### src/rtl/fp_int_mul_sched_if.sv
// Handshake/bus bundle for fp_int_mul_sched: operation input, multiplier
// drive/capture, result FIFO head and status.
// master: operation source / multiplier / result consumer side.
// slave:  the scheduler itself.
interface fp_int_mul_sched_if #(
  parameter int ACT_WIDTH     = 16,
  parameter int MAX_PRECISION = 8,
  parameter int MANT_WIDTH    = 14
);
  logic                     in_valid;
  logic                     in_ready;
  logic [ACT_WIDTH-1:0]     in_act;
  logic [MAX_PRECISION-1:0] in_w;
  logic [3:0]               in_precision;

  logic                     mul_valid;
  logic [ACT_WIDTH-1:0]     mul_act;
  logic                     mul_w;
  logic [3:0]               mul_precision;
  logic                     mul_start_acc;
  logic                     mul_sign;
  logic [4:0]               mul_exp;
  logic [MANT_WIDTH-1:0]    mul_mant;

  logic                     res_valid;
  logic                     res_ready;
  logic                     res_sign;
  logic [4:0]               res_exp;
  logic [MANT_WIDTH-1:0]    res_mant;

  logic                     busy;
  logic                     err_ovf;

  modport master (
    output in_valid, in_act, in_w, in_precision,
    input  in_ready,
    input  mul_valid, mul_act, mul_w, mul_precision,
    output mul_start_acc, mul_sign, mul_exp, mul_mant,
    input  res_valid, res_sign, res_exp, res_mant,
    output res_ready,
    input  busy, err_ovf
  );

  modport slave (
    input  in_valid, in_act, in_w, in_precision,
    output in_ready,
    output mul_valid, mul_act, mul_w, mul_precision,
    input  mul_start_acc, mul_sign, mul_exp, mul_mant,
    output res_valid, res_sign, res_exp, res_mant,
    input  res_ready,
    output busy, err_ovf
  );
endinterface

### src/rtl/fp_int_mul_sched.sv
// fp_int_mul_sched: bit-serial issue controller for the fp_int_mul datapath.
// Serializes each weight MSB-first onto mul_w, holds act/precision for the
// operation, and captures multiplier results into a 2-entry FWFT FIFO.
// Issue is credit-limited (in flight + queued <= 2) so results never drop.
// Optional feature: define FP_INT_SCHED_ZERO_SKIP_EN to skip all-zero weights
// and push a zero result directly instead of issuing them.
//
// state | meaning
// IDLE  | nothing issuing, mul_valid low
// SHIFT | streaming weight bits; cnt = bits still to send after this one
module fp_int_mul_sched #(
  parameter int ACT_WIDTH     = 16,
  parameter int MAX_PRECISION = 8,
  parameter int MANT_WIDTH    = 14
) (
  input logic                clk,
  input logic                rst,
  fp_int_mul_sched_if.slave  bus
);

`ifdef FP_INT_SCHED_ZERO_SKIP_EN
  localparam bit ZERO_SKIP = 1'b1;
`else
  localparam bit ZERO_SKIP = 1'b0;
`endif

  localparam logic [3:0] MAXP = 4'(MAX_PRECISION);
  localparam int         RW   = MANT_WIDTH + 6;

  typedef enum logic {IDLE, SHIFT} state_t;

  state_t                   state;
  logic [3:0]               cnt;
  logic [MAX_PRECISION-1:0] w_sh;
  logic                     zpend;
  logic [1:0]               outstanding;

  logic [RW-1:0]            mem [2];
  logic                     wr_ptr, rd_ptr;
  logic [1:0]               occ;

  logic [3:0]               p_clamp;
  logic [MAX_PRECISION-1:0] w_mask, w_al;
  logic                     zero_w, last, accept, pop, capture, full, push_ok, drop;
  logic [2:0]               credit_use;
  logic [RW-1:0]            push_data;

  // clamp requested precision into 2..MAX_PRECISION
  always_comb begin
    p_clamp = bus.in_precision;
    if (bus.in_precision < 4'd2)
      p_clamp = 4'd2;
    else if (bus.in_precision > MAXP)
      p_clamp = MAXP;
  end

  // handshake, credit and capture decode
  always_comb begin
    w_mask     = bus.in_w & ~({MAX_PRECISION{1'b1}} << p_clamp);
    w_al       = w_mask << (MAXP - p_clamp);
    zero_w     = ZERO_SKIP && (w_mask == '0);
    last       = (state == SHIFT) && (cnt == 4'd0);
    pop        = (occ != 2'd0) && bus.res_ready;
    credit_use = {1'b0, outstanding} + {1'b0, occ} - {2'b00, pop};
    accept     = bus.in_valid && (state == IDLE || last) && (credit_use < 3'd2);
    // a real multiplier strobe wins; a pending zero result waits one cycle
    capture    = bus.mul_start_acc || zpend;
    push_data  = bus.mul_start_acc ? {bus.mul_sign, bus.mul_exp, bus.mul_mant} : '0;
    full       = (occ == 2'd2);
    push_ok    = capture && (!full || pop);
    drop       = capture && full && !pop;
  end

  assign bus.in_ready  = (state == IDLE || last) && (credit_use < 3'd2);
  assign bus.busy      = (state != IDLE) || (outstanding != 2'd0);
  assign bus.res_valid = (occ != 2'd0);
  assign {bus.res_sign, bus.res_exp, bus.res_mant} = mem[rd_ptr];

  // issue FSM: load on accept, shift MSB-first, reload on last bit if offered
  always_ff @(posedge clk or negedge rst) begin
    if (!rst) begin
      state             <= IDLE;
      cnt               <= 4'd0;
      w_sh              <= '0;
      zpend             <= 1'b0;
      bus.mul_valid     <= 1'b0;
      bus.mul_act       <= '0;
      bus.mul_w         <= 1'b0;
      bus.mul_precision <= 4'd0;
    end else begin
      if (zpend && !bus.mul_start_acc)
        zpend <= 1'b0;
      if (accept && zero_w)
        zpend <= 1'b1;
      if (accept && !zero_w) begin
        state             <= SHIFT;
        cnt               <= p_clamp - 4'd1;
        bus.mul_valid     <= 1'b1;
        bus.mul_act       <= bus.in_act;
        bus.mul_precision <= p_clamp;
        bus.mul_w         <= w_al[MAX_PRECISION-1];
        w_sh              <= w_al << 1;
      end else if (state == SHIFT) begin
        if (last) begin
          state         <= IDLE;
          bus.mul_valid <= 1'b0;
          bus.mul_w     <= 1'b0;
        end else begin
          cnt       <= cnt - 4'd1;
          bus.mul_w <= w_sh[MAX_PRECISION-1];
          w_sh      <= w_sh << 1;
        end
      end
    end
  end

  // credits: operations accepted but whose result is not yet captured
  always_ff @(posedge clk or negedge rst) begin
    if (!rst)
      outstanding <= 2'd0;
    else
      outstanding <= outstanding + {1'b0, accept} - {1'b0, capture && (outstanding != 2'd0)};
  end

  // 2-entry first-word-fall-through result FIFO with sticky overflow flag
  always_ff @(posedge clk or negedge rst) begin
    if (!rst) begin
      mem[0]      <= '0;
      mem[1]      <= '0;
      wr_ptr      <= 1'b0;
      rd_ptr      <= 1'b0;
      occ         <= 2'd0;
      bus.err_ovf <= 1'b0;
    end else begin
      if (push_ok) begin
        mem[wr_ptr] <= push_data;
        wr_ptr      <= ~wr_ptr;
      end
      if (pop)
        rd_ptr <= ~rd_ptr;
      occ <= occ + {1'b0, push_ok} - {1'b0, pop};
      if (drop)
        bus.err_ovf <= 1'b1;
    end
  end

endmodule
### src/flat_wrapper.sv
// flat-port wrapper written by rule: the top's interface ports become plain ports
module fp_int_mul_sched_flat 
#(
  parameter int ACT_WIDTH     = 16,
  parameter int MAX_PRECISION = 8,
  parameter int MANT_WIDTH    = 14
)
  (clk, rst, bus_in_valid, bus_in_act, bus_in_w, bus_in_precision, bus_in_ready, bus_mul_valid, bus_mul_act, bus_mul_w, bus_mul_precision, bus_mul_start_acc, bus_mul_sign, bus_mul_exp, bus_mul_mant, bus_res_valid, bus_res_sign, bus_res_exp, bus_res_mant, bus_res_ready, bus_busy, bus_err_ovf);
  fp_int_mul_sched_if #(.ACT_WIDTH(ACT_WIDTH), .MAX_PRECISION(MAX_PRECISION), .MANT_WIDTH(MANT_WIDTH)) bus_i ();
  input logic clk;
  input logic rst;
  input wire logic [$bits(bus_i.in_valid)-1:0] bus_in_valid;
  input wire logic [$bits(bus_i.in_act)-1:0] bus_in_act;
  input wire logic [$bits(bus_i.in_w)-1:0] bus_in_w;
  input wire logic [$bits(bus_i.in_precision)-1:0] bus_in_precision;
  output wire logic [$bits(bus_i.in_ready)-1:0] bus_in_ready;
  output wire logic [$bits(bus_i.mul_valid)-1:0] bus_mul_valid;
  output wire logic [$bits(bus_i.mul_act)-1:0] bus_mul_act;
  output wire logic [$bits(bus_i.mul_w)-1:0] bus_mul_w;
  output wire logic [$bits(bus_i.mul_precision)-1:0] bus_mul_precision;
  input wire logic [$bits(bus_i.mul_start_acc)-1:0] bus_mul_start_acc;
  input wire logic [$bits(bus_i.mul_sign)-1:0] bus_mul_sign;
  input wire logic [$bits(bus_i.mul_exp)-1:0] bus_mul_exp;
  input wire logic [$bits(bus_i.mul_mant)-1:0] bus_mul_mant;
  output wire logic [$bits(bus_i.res_valid)-1:0] bus_res_valid;
  output wire logic [$bits(bus_i.res_sign)-1:0] bus_res_sign;
  output wire logic [$bits(bus_i.res_exp)-1:0] bus_res_exp;
  output wire logic [$bits(bus_i.res_mant)-1:0] bus_res_mant;
  input wire logic [$bits(bus_i.res_ready)-1:0] bus_res_ready;
  output wire logic [$bits(bus_i.busy)-1:0] bus_busy;
  output wire logic [$bits(bus_i.err_ovf)-1:0] bus_err_ovf;
  assign bus_i.in_valid = bus_in_valid;
  assign bus_i.in_act = bus_in_act;
  assign bus_i.in_w = bus_in_w;
  assign bus_i.in_precision = bus_in_precision;
  assign bus_in_ready = bus_i.in_ready;
  assign bus_mul_valid = bus_i.mul_valid;
  assign bus_mul_act = bus_i.mul_act;
  assign bus_mul_w = bus_i.mul_w;
  assign bus_mul_precision = bus_i.mul_precision;
  assign bus_i.mul_start_acc = bus_mul_start_acc;
  assign bus_i.mul_sign = bus_mul_sign;
  assign bus_i.mul_exp = bus_mul_exp;
  assign bus_i.mul_mant = bus_mul_mant;
  assign bus_res_valid = bus_i.res_valid;
  assign bus_res_sign = bus_i.res_sign;
  assign bus_res_exp = bus_i.res_exp;
  assign bus_res_mant = bus_i.res_mant;
  assign bus_i.res_ready = bus_res_ready;
  assign bus_busy = bus_i.busy;
  assign bus_err_ovf = bus_i.err_ovf;
  fp_int_mul_sched #(.ACT_WIDTH(ACT_WIDTH), .MAX_PRECISION(MAX_PRECISION), .MANT_WIDTH(MANT_WIDTH)) u_core (.clk(clk), .rst(rst), .bus(bus_i));
endmodule
### config.mk
export PLATFORM = asap7
export DESIGN_NAME = fp_int_mul_sched_flat
export DESIGN_NICKNAME = d
export VERILOG_FILES = /design/src/rtl/fp_int_mul_sched_if.sv /design/src/rtl/fp_int_mul_sched.sv /design/src/flat_wrapper.sv
export SDC_FILE = /design/constraint.sdc
export NUM_CORES = 1
export LEC_CHECK = 0
export ABC_AREA = 1
export ABC_CLOCK_PERIOD_IN_PS = 314
export BUFFER_PORTS_ARGS = -buffer_cell BUFx4_ASAP7_75t_R
export CAP_MARGIN = 20
export CORE_UTILIZATION = 51
export CORNER = TC
export DETAILED_ROUTE_END_ITERATION = 10
export GPL_TIMING_DRIVEN = 0
export HOLD_SLACK_MARGIN = 8.0
export PLACE_DENSITY = 0.79
export SETUP_SLACK_MARGIN = 2.0
export SYNTH_ARGS = -nofsm -noshare
export SYNTH_HDL_FRONTEND = slang
export SYNTH_SLANG_ARGS = --single-unit
export TNS_END_PERCENT = 1
### constraint.sdc
# times in ps, capacitances in fF
create_clock -name clk -period 314 [get_ports clk]
set_input_delay 31.4 -clock clk [delete_from_list [all_inputs] [get_ports clk]]
set_output_delay 31.4 -clock clk [all_outputs]
set_load 1 [all_outputs]
==> results of run 1 <==
synthesized netlist by cell type:
library cell  instances
NAND2x1              17
NAND3x1               2
OR4x1                 1
XNOR2x2               1
OAI21x1              17
NOR2x1               72
AND3x1                9
AO32x1                3
INVx1                48
NAND3x2               1
INVx2                 4
XOR2x2                6
AOI21x1              34
NOR2x2                3
AOI22x1               2
INVx3                 2
AO221x1               4
AO21x1               70
AND2x2               27
AOI211x1              1
NAND2x2               5
OR3x1                 3
INVx4                 1
OA211x2               1
XNOR2x1               1
DFFASRHQNx1          81
NOR3x2                1
TIEHIx1               1
OA21x2                7
BUFx3                 3
BUFx2                15
state kept, by name, indices dropped and copies added, names as in the netlist:
register	count
u_core.bus.mul_act	16
u_core.bus.mul_valid	1
u_core.occ	2
u_core.bus.err_ovf	1
u_core.w_sh	7
u_core.rd_ptr	1
u_core.outstanding	2
u_core.mem	40
u_core.bus.mul_precision	4
u_core.wr_ptr	1
u_core.state	1
u_core.cnt	4
u_core.bus.mul_w	1
final cells by class:
type | count | area, µm² | area share, %
plain buffers | 18 | 1.62 | 1.86
clock buffers | 13 | 1.74 | 1.99
clock inverters | 2 | 0.190 | 0.217
inverters | 55 | 2.61 | 2.99
multi-input cells | 289 | 29.1 | 33.3
flip-flops and latches | 81 | 30.7 | 35.2
well taps | 82 | 2.39 | 2.74
tie cells | 81 | 3.54 | 4.06
repair buffers | 166 | 15.3 | 17.6
through the flow:
step	utilization [%]	setup slack (ps)	hold WS [ps]	instances
finish	70.8	-28.9	10.2	787
global route	70.8	-39.9	8.12	787
CTS	69.7	-27.5	8.87	769
detailed placement	64.6	-43.7	57.1	703
global placement	64.6	-39.0	56.3	703
floorplan	-	-14.6	10.2	523
per-layer routing:
metal	share of wire, %	wire [µm]
M6	0	0
M2	36	460
M4	7.6	98
M3	52	677
M5	4.3	56
M7	0	0
path summary, 6_finish.rpt:
| path | start | endpoint | slack, ps |
|---|---|---|---|
| worst max-delay path | u_core.occ[0] | u_core.w_sh[5] | -29 |
| worst min-delay path | bus_in_act[1] | u_core.bus.mul_act[1] | 10 |
| worst max register to register | u_core.occ[0] | u_core.w_sh[5] | -29 |
| worst min register to register | u_core.w_sh[6] | u_core.w_sh[6] | 56 |
| max in group asynchronous | rst | u_core.bus.mul_precision[3] | 219 |
| min in group asynchronous | rst | u_core.mem[14] | 13 |
power by group:
part	switching (µW)	total (µW)	internal, µW	leakage (µW)
clock	105	214	108	0.00253
sequential	108	613	505	0.0138
combinational	521	1100	576	0.0435
total	734	1920	1190	0.0598
worst max-delay path, cell delays in order, from the launching register on:
cell and delay [ps]:
DFFASRHQNx1 81, BUFx3 31, INVx2 16, OAI21x1 17
BUFx3 21, NOR2x1 11, OAI21x1 15, NAND2x2 26
NOR2x2 27, NOR2x2 26, BUFx6f 24, AO221x1 27
logic make-up after synthesis:
logic type,count (synthesis)
compound gates,139
xor+xnor,8
flops,81
buf+inv,73
simple gates,141
other cells,1
what timing repair did:
| item | CTS | global route |
|---|---|---|
| setup buffers | 10 | 1 |
| hold buffers | 39 | 17 |
| cloned | 2 | 0 |
| hold endpoints to repair | 68 | 21 |
| pin swaps | 16 | 6 |
| endpoints found under the setup margin | 36 | 36 |
| gates resized for setup | 9 | 1 |
==> results.toml, run 1 <==
[sta]
timing_hold_violations_final = 0
fmax_mhz = 2920
finClkSkew_ps = 3.59
fin_setup_tns_ps = -594
rsz0062_at_grt = "true"
finalMaxSlewViolations = 0
relSlewSlack_pct = 21.2
post-route-period-util_pct = 109
finalSetupViolations = 31
layout_setup_ws_ps = -28.9
tightest_slew_ps = 252
period_minus_slack_ps = 343

[die]
initial_core_util_pct = 51.7
die_w_um = 13.2
dieArea_um2 = 173
die_y_um = 13.2
ios = 99
rows = 41
core_area_um2 = 123

[routing]
dr_total_vias = 4842
via_per_inst = 6.15
first_pass_iters = 3
wl_per_cell_um = 1.64
drc = 0
antenna_left = 0
drt_iter0_markers = 109
finalWirelength_mm = 1.29

[power_and_ir_drop]
peakVddDrop_uv = 12300
p_per_area_mw_per_mm2 = 22100
static-leakage-power_uw = 0.0598
power_uw = 1920

[cts]
cts.path.max_buffers = 2
worstSkewPairLatency_ps = 62
cts_tree = "done"
cts_root_buffer = "BUFx4"
cts_buffers = 9
cts_max_level = 3
path_clk_slew_ps = 25
clock-sinks = 81

[logic_synthesis]
seq_area_frac_synth_pct = 48.2
syn_inst = 443
synth_seq_cells = 81
synth_comb_area_leader = "compound AO/OA/AOI/OAI gates"
synth.avg_cell_area_um2 = 0.144
synth.largest_area_cell = "DFFASRHQNx1"
synth-adder-area-share_pct = 0
synthSimpleGateAreaFrac_pct = 21.0
synth.distinct_cells = 31
synth_compound_area_share_pct = 22.5
synth_area_leaders = "DFFASRHQNx1, NOR2x1, AO21x1"
synth_xor_area_share_pct = 2.04
synth_warnings = 1
netlist_area_um2 = 63.6
synth_top_area_share_pct = 48.2

[cells_and_area]
layout_common_cells = "BUFx4, DFFASRHQNx1, TIEHIx1"
drive_above_1_share_pct = 37.0
fin_area_um2 = 87.2
syn_to_final_growth_pct = 37.0
num-nets-final = 754
fillers = 650
layout_commonest_cell = "BUFx4"
antennaDiodeCount = 0

[critical_path]
r2r_cells = 11
cp.arrival_ps = 389
required_ps = 360
crit_fanout = 5
cp-end-kind = "flip-flop"
worstSetupPathType = "flip-flop to flip-flop"
crit_path_start_kind = "flip-flop"

[grt]
grt_start_max_net_pins = 82
first_global_vias = 4686
grt-ovfl-total = 0
grt_pass1_wl_mm = 2.14
m3_usage_pct = 19.3
grtUsagem2_pct = 20.6
m4_usage_pct = 2.00
grt_usage_pct = 9.26
grt_busiest_layer = "M2"

[worst_hold_path]
hp-class = "input pin to flip-flop"
hold_depth = 3

[status]
violations = "negative setup slack"
status = "finished with violations"

[placed_design]
place_area_um2 = 79.6
port_buffers = 98
dp_hpwl_um = 927
routabilityCongestion = 0.536

[run]
cap_violations = 0
Power figures use the tool's default switching activity.
==> run 2, diff against run 1 <==
Settings changed: CORE_UTILIZATION 51 to 40, PLACE_DENSITY 0.79 to default.
==> run 2 against run 1 <==
Wire length rose by 5.0%. Sequential cell count unchanged. Via count grew 1.0%. First-iteration DRC count shrank 12%. Non-clock buffer count increased by 19. Worst hold slack got worse by 4.7 ps. Clock skew rose by 0.66 ps. The flow still finishes with violations (negative setup slack). Register-to-register slack got worse by 3 ps. Count of clock-buffer cells in the layout unchanged.
==> results.toml, run 2 (synthesized netlist as in run 1, its figures left out) <==
[critical_path]
cp.arrival_ps = 393
rr_startpoint = "u_core.occ[0]"
crit_top_cell = "OAI21x1"
cp-end-kind = "flip-flop"
required_ps = 361
crit_path_start_kind = "flip-flop"
cp-startpoint = "u_core.occ[0]"
cp_slowest_stage_delay_ps = 84
critPathSlowestCell = "DFFASRHQNx1"
path_cells = "BUFx3 > AOI211x1 > OAI21x1 > NAND2x1 > AOI21x1 > NOR2x2 > NAND2x2 > OAI21x1 > NOR3x2 > AND2x2 > OAI21x1"
worstSetupPathType = "flip-flop to flip-flop"
crit_fanout = 4

[placed_design]
dp_hpwl_um = 943
routabilityCongestion = 0.544
post-place-ws_ps = -41.2
port_buffers = 98

[status]
violations = "negative setup slack"
status = "finished with violations"

[sta]
rsz0062_at_grt = "true"
hold_ws_ps = 5.48
finClkSkew_ps = 4.25
relSlewSlack_pct = 28.4
fin_setup_tns_ps = -588
period_minus_slack_ps = 346
tightest_slew_ps = 229
finalMaxSlewViolations = 0
fmax_mhz = 2890
finalSetupViolations = 32
timing_hold_violations_final = 0
layout_setup_ws_ps = -32.4
post-route-period-util_pct = 110

[cts]
cts_buffers = 9
cts.path.max_buffers = 2
path_clk_slew_ps = 25
cts_tree = "done"
cts_root_buffer = "BUFx4"
worstSkewPairLatency_ps = 64
clock-sinks = 81
cts_max_level = 3

[grt]
grt_usage_pct = 8.07
grt_pass1_wl_mm = 2.22
grt-ovfl-total = 0
grt_start_max_net_pins = 82
first_global_vias = 4789

[routing]
finalWirelength_mm = 1.36
drt_iter0_markers = 96
antenna_left = 0
drc = 0
first_pass_iters = 3
wl_per_cell_um = 1.66
dr_total_vias = 4892
via_per_inst = 6.00

[cells_and_area]
layout_commonest_cell = "BUFx4"
num-nets-final = 772
antennaDiodeCount = 0
largest_reg_flops = 40
syn_to_final_growth_pct = 38.9
reg_top3 = "u_core.mem x40, u_core.bus.mul_act x16, u_core.w_sh x7"
top_register = "u_core.mem"
layout_common_cells = "BUFx4, BUFx2, DFFASRHQNx1, TIEHIx1, NOR2x1"
fillers = 854
drive_above_1_share_pct = 39.0
fin_util_pct = 56.6

[die]
rows = 46
die_y_um = 14.6
initial_core_util_pct = 40.7
core_area_um2 = 156
dieArea_um2 = 214
ios = 99
die_w_um = 14.6

[power_and_ir_drop]
p_per_area_mw_per_mm2 = 21400
peakVddDrop_uv = 4200
static-leakage-power_uw = 0.0602

[worst_hold_path]
hp-class = "input pin to async pin"

[run]
cap_violations = 0
-- run 2: through the flow --
step	power [µW]	instance area, µm²	instances
finish	1900	88.4	816
global route	1980	88.4	816
CTS	1900	87.5	805
detailed placement	1650	79.9	713
global placement	1650	79.9	713
floorplan	1360	67.2	523
-- run 2: worst max-delay path, delay by kind of cell (launching register included) --
kind / cells / cell delay, ps
flip-flops: 1 / 84
AND/OR/NAND/NOR: 5 / 111
buffers and inverters: 1 / 32
AO/OA/AOI/OAI: 5 / 97
-- run 2: cell type report --
| type | count | area [µm²] | area share [%] |
|---|---|---|---|
| Inverter | 55 | 2.61 | 2.95 |
| Timing Repair Buffer | 185 | 16.5 | 18.7 |
| Clock buffer | 13 | 1.57 | 1.78 |
| Tie cell | 81 | 3.54 | 4.01 |
| Multi-Input combinational cell | 288 | 29.0 | 32.8 |
| Buffer | 18 | 1.50 | 1.70 |
| Clock inverter | 3 | 0.248 | 0.280 |
| Tap cell | 92 | 2.68 | 3.03 |
| Sequential cell | 81 | 30.7 | 34.7 |
-- run 2: final timing paths --
kind / endpoint / slack [ps] / cells after the start
max: u_core.cnt[3] / -32 / 11
min: u_core.mem[14] / 5 / 2
max reg2reg: u_core.cnt[3] / -32 / 11
min reg2reg: u_core.bus.err_ovf / 54 / 1
max in group asynchronous: u_core.cnt[2] / 240 / 2
min in group clk: u_core.bus.err_ovf / 11 / 3
-- run 2: where the power goes --
group	leakage (µW)	switching, µW	internal, µW
logic	0.0441	517	564
clock network	0.00228	106	96.1
registers	0.0138	108	505
total	0.0602	731	1160
-- run 2: routing by layer --
layer / GRT usage (%) / wire length [µm] / vias up
M4: 2.69 / 109 / 64
M5: 2.77 / 53 / 0
M7: 0 / 0 / -
M3: 16.4 / 683 / 242
M1: - / - / 1901
M6: 0 / 0 / 0
M2: 17.5 / 512 / 2685
-- run 2: what timing repair did --
item                                   in CTS  in global routing
hold buffers                               69                  9
setup buffers                               7                  2
gates resized for setup                     5                  2
endpoints found under the hold margin      83                 11
setup endpoints to repair                  36                 36
cloned                                      0                  0
pin swaps                                  13                  7
==> run 3, diff against run 2 <==
Settings changed: ABC_CLOCK_PERIOD_IN_PS 314 to 400, BUFFER_PORTS_ARGS -buffer_cell BUFx4_ASAP7_75t_R to default, CTS_CLUSTER_DIAMETER from default to 30, DONT_BUFFER_PORTS from default to 1.
Clock period 314 ps to 400 ps, I/O delays scaled along.
==> run 3 against run 2 <==
The flow now finishes without violations. Power down 27%. Critical endpoint is now u_core.bus.mul_act[15]. Worst setup slack better by 69 ps. Largest cell class unchanged. Via count down 5.5%. Sequential power down 21%. Utilization down 4.5 points.
==> results.toml, run 3 (synthesized netlist as in run 1, its figures left out) <==
[grt]
grt_usage_pct = 7.71
grt_start_max_net_pins = 66
grt_pass1_wl_mm = 2.11
first_global_vias = 4539
grt-ovfl-total = 0

[sta]
post-route-period-util_pct = 90.9
timing_hold_violations_final = 0
finalSetupViolations = 0
finClkSkew_ps = 3.77
relSlewSlack_pct = 54.9
period_minus_slack_ps = 364
fin_setup_tns_ps = 0
rsz0062_at_grt = "false"
tightest_slew_ps = 144
finalMaxSlewViolations = 0
fmax_mhz = 2750

[power_and_ir_drop]
p_sw_share_pct = 40.4
combPwrFrac_pct = 53.2
p_clk_share_pct = 11.8
p_int_uw = 822
peakVddDrop_uv = 3530
static-leakage-power_uw = 0.0506
pwr-share-seq_pct = 35.1
p_per_area_mw_per_mm2 = 17000
power.switching_uw = 557

[cts]
clock-sinks = 81
cts_max_level = 3
cts_root_buffer = "BUFx4"
cts_setup_buffers = 0
path_clk_slew_ps = 25
cts.path.max_buffers = 2
cts_tree = "done"
worstSkewPairLatency_ps = 64
holdBufCountCts = 114
cts_buffers = 9

[critical_path]
crit_path_start_kind = "flip-flop"
rr_endpoint = "u_core.bus.mul_act[15]"
crit_fanout = 10
r2r_cells = 11
cp.arrival_ps = 411
cp-end-kind = "flip-flop"
cp-startpoint = "u_core.occ[0]"
rr_startpoint = "u_core.occ[0]"
crit_path_end = "u_core.bus.mul_act[15]"
required_ps = 448
worstSetupPathType = "flip-flop to flip-flop"
r2r_slack_ps = 36

[routing]
via_per_inst = 6.06
m4WireLength_um = 103
dr_total_vias = 4621
first_pass_iters = 2
wl_per_cell_um = 1.72
drt_iter0_markers = 84
drc = 0
wl_m3_um = 665
finalWirelength_mm = 1.31
top_layer_used = "M5"
antenna_left = 0
wl_m2_um = 496

[worst_hold_path]
hp-class = "input pin to flip-flop"

[placed_design]
dp_hpwl_um = 888
place_area_um2 = 69.8
port_buffers = 0
routabilityCongestion = 0.553

[cells_and_area]
num-nets-final = 718
fin_area_um2 = 81.4
syn_to_final_growth_pct = 27.9
top_register = "u_core.mem"
fin_util_pct = 52.1
fillers = 788
reg_top3 = "u_core.mem x40, u_core.bus.mul_act x16, u_core.w_sh x7"
antennaDiodeCount = 0
layout_commonest_cell = "BUFx2"
largest_reg_flops = 40
drive_above_1_share_pct = 33.4
layout_common_cells = "BUFx2, DFFASRHQNx1, TIEHIx1"

[die]
die_y_um = 14.6
ios = 99
rows = 46
initial_core_util_pct = 40.7
core_area_um2 = 156
die_w_um = 14.6
dieArea_um2 = 214

[status]
status = "finished clean"

[run]
cap_violations = 0
-- run 3: routing by layer --
layer,up-vias,GRT usage (%)
M1,1793,-
M2,2533,16.5
M3,231,15.7
M4,64,2.54
M5,0,2.90
M6,0,0
M7,-,0
-- run 3: layout make-up --
class | count | area (µm²) | share of cell area [%]
tie cells | 81 | 3.54 | 4.35
inverters | 55 | 2.57 | 3.15
clock buffers | 13 | 1.65 | 2.02
well taps | 92 | 2.68 | 3.30
multi-input cells | 288 | 29.0 | 35.6
flip-flops and latches | 81 | 30.7 | 37.7
clock inverters | 3 | 0.248 | 0.305
plain buffers | 18 | 1.36 | 1.67
repair buffers | 131 | 9.65 | 11.9
-- run 3: worst min path at each step --
stage | from | end | slack (ps) | cells after the start
3_3_place_gp | rst | u_core.mem[11] | 20 | 0
2_1_floorplan | rst | u_core.bus.err_ovf | 19 | 0
3_5_place_dp | rst | u_core.mem[11] | 20 | 0
6_report | bus_in_precision[3] | u_core.bus.mul_precision[1] | 12 | 3
5_1_grt | bus_mul_mant[2] | u_core.mem[22] | 8 | 3
4_1_cts | bus_in_act[4] | u_core.bus.mul_act[4] | 8 | 3
-- run 3: worst max-delay path, stage by stage (launching register included) --
cell         delay [ps]
DFFASRHQNx1          85
NAND2x2              36
NAND3x2              20
XOR2x2               34
INVx1                13
OAI21x1              16
NAND2x2              22
NOR2x2               26
BUFx3                39
NOR2x1               16
AO21x1               17
BUFx2                17
-- run 3: power groups by stage --
stage | clock, µW | combinational [µW] | sequential [µW]
global placement | 0 | 640 | 489
CTS | 166 | 736 | 484
detailed placement | 0 | 645 | 491
finish | 162 | 733 | 484
global route | 173 | 776 | 491
floorplan | 0 | 581 | 482
-- run 3: stage by stage --
stage	setup WS, ps	total power [µW]	std cells	hold WS [ps]
6_report	36.5	1380	762	11.6
5_1_grt	20.7	1440	762	8.25
4_1_cts	37.3	1390	745	8.30
3_5_place_dp	39.6	1140	615	20.4
3_3_place_gp	41.4	1130	615	20.4
2_1_floorplan	64.2	1060	523	18.8
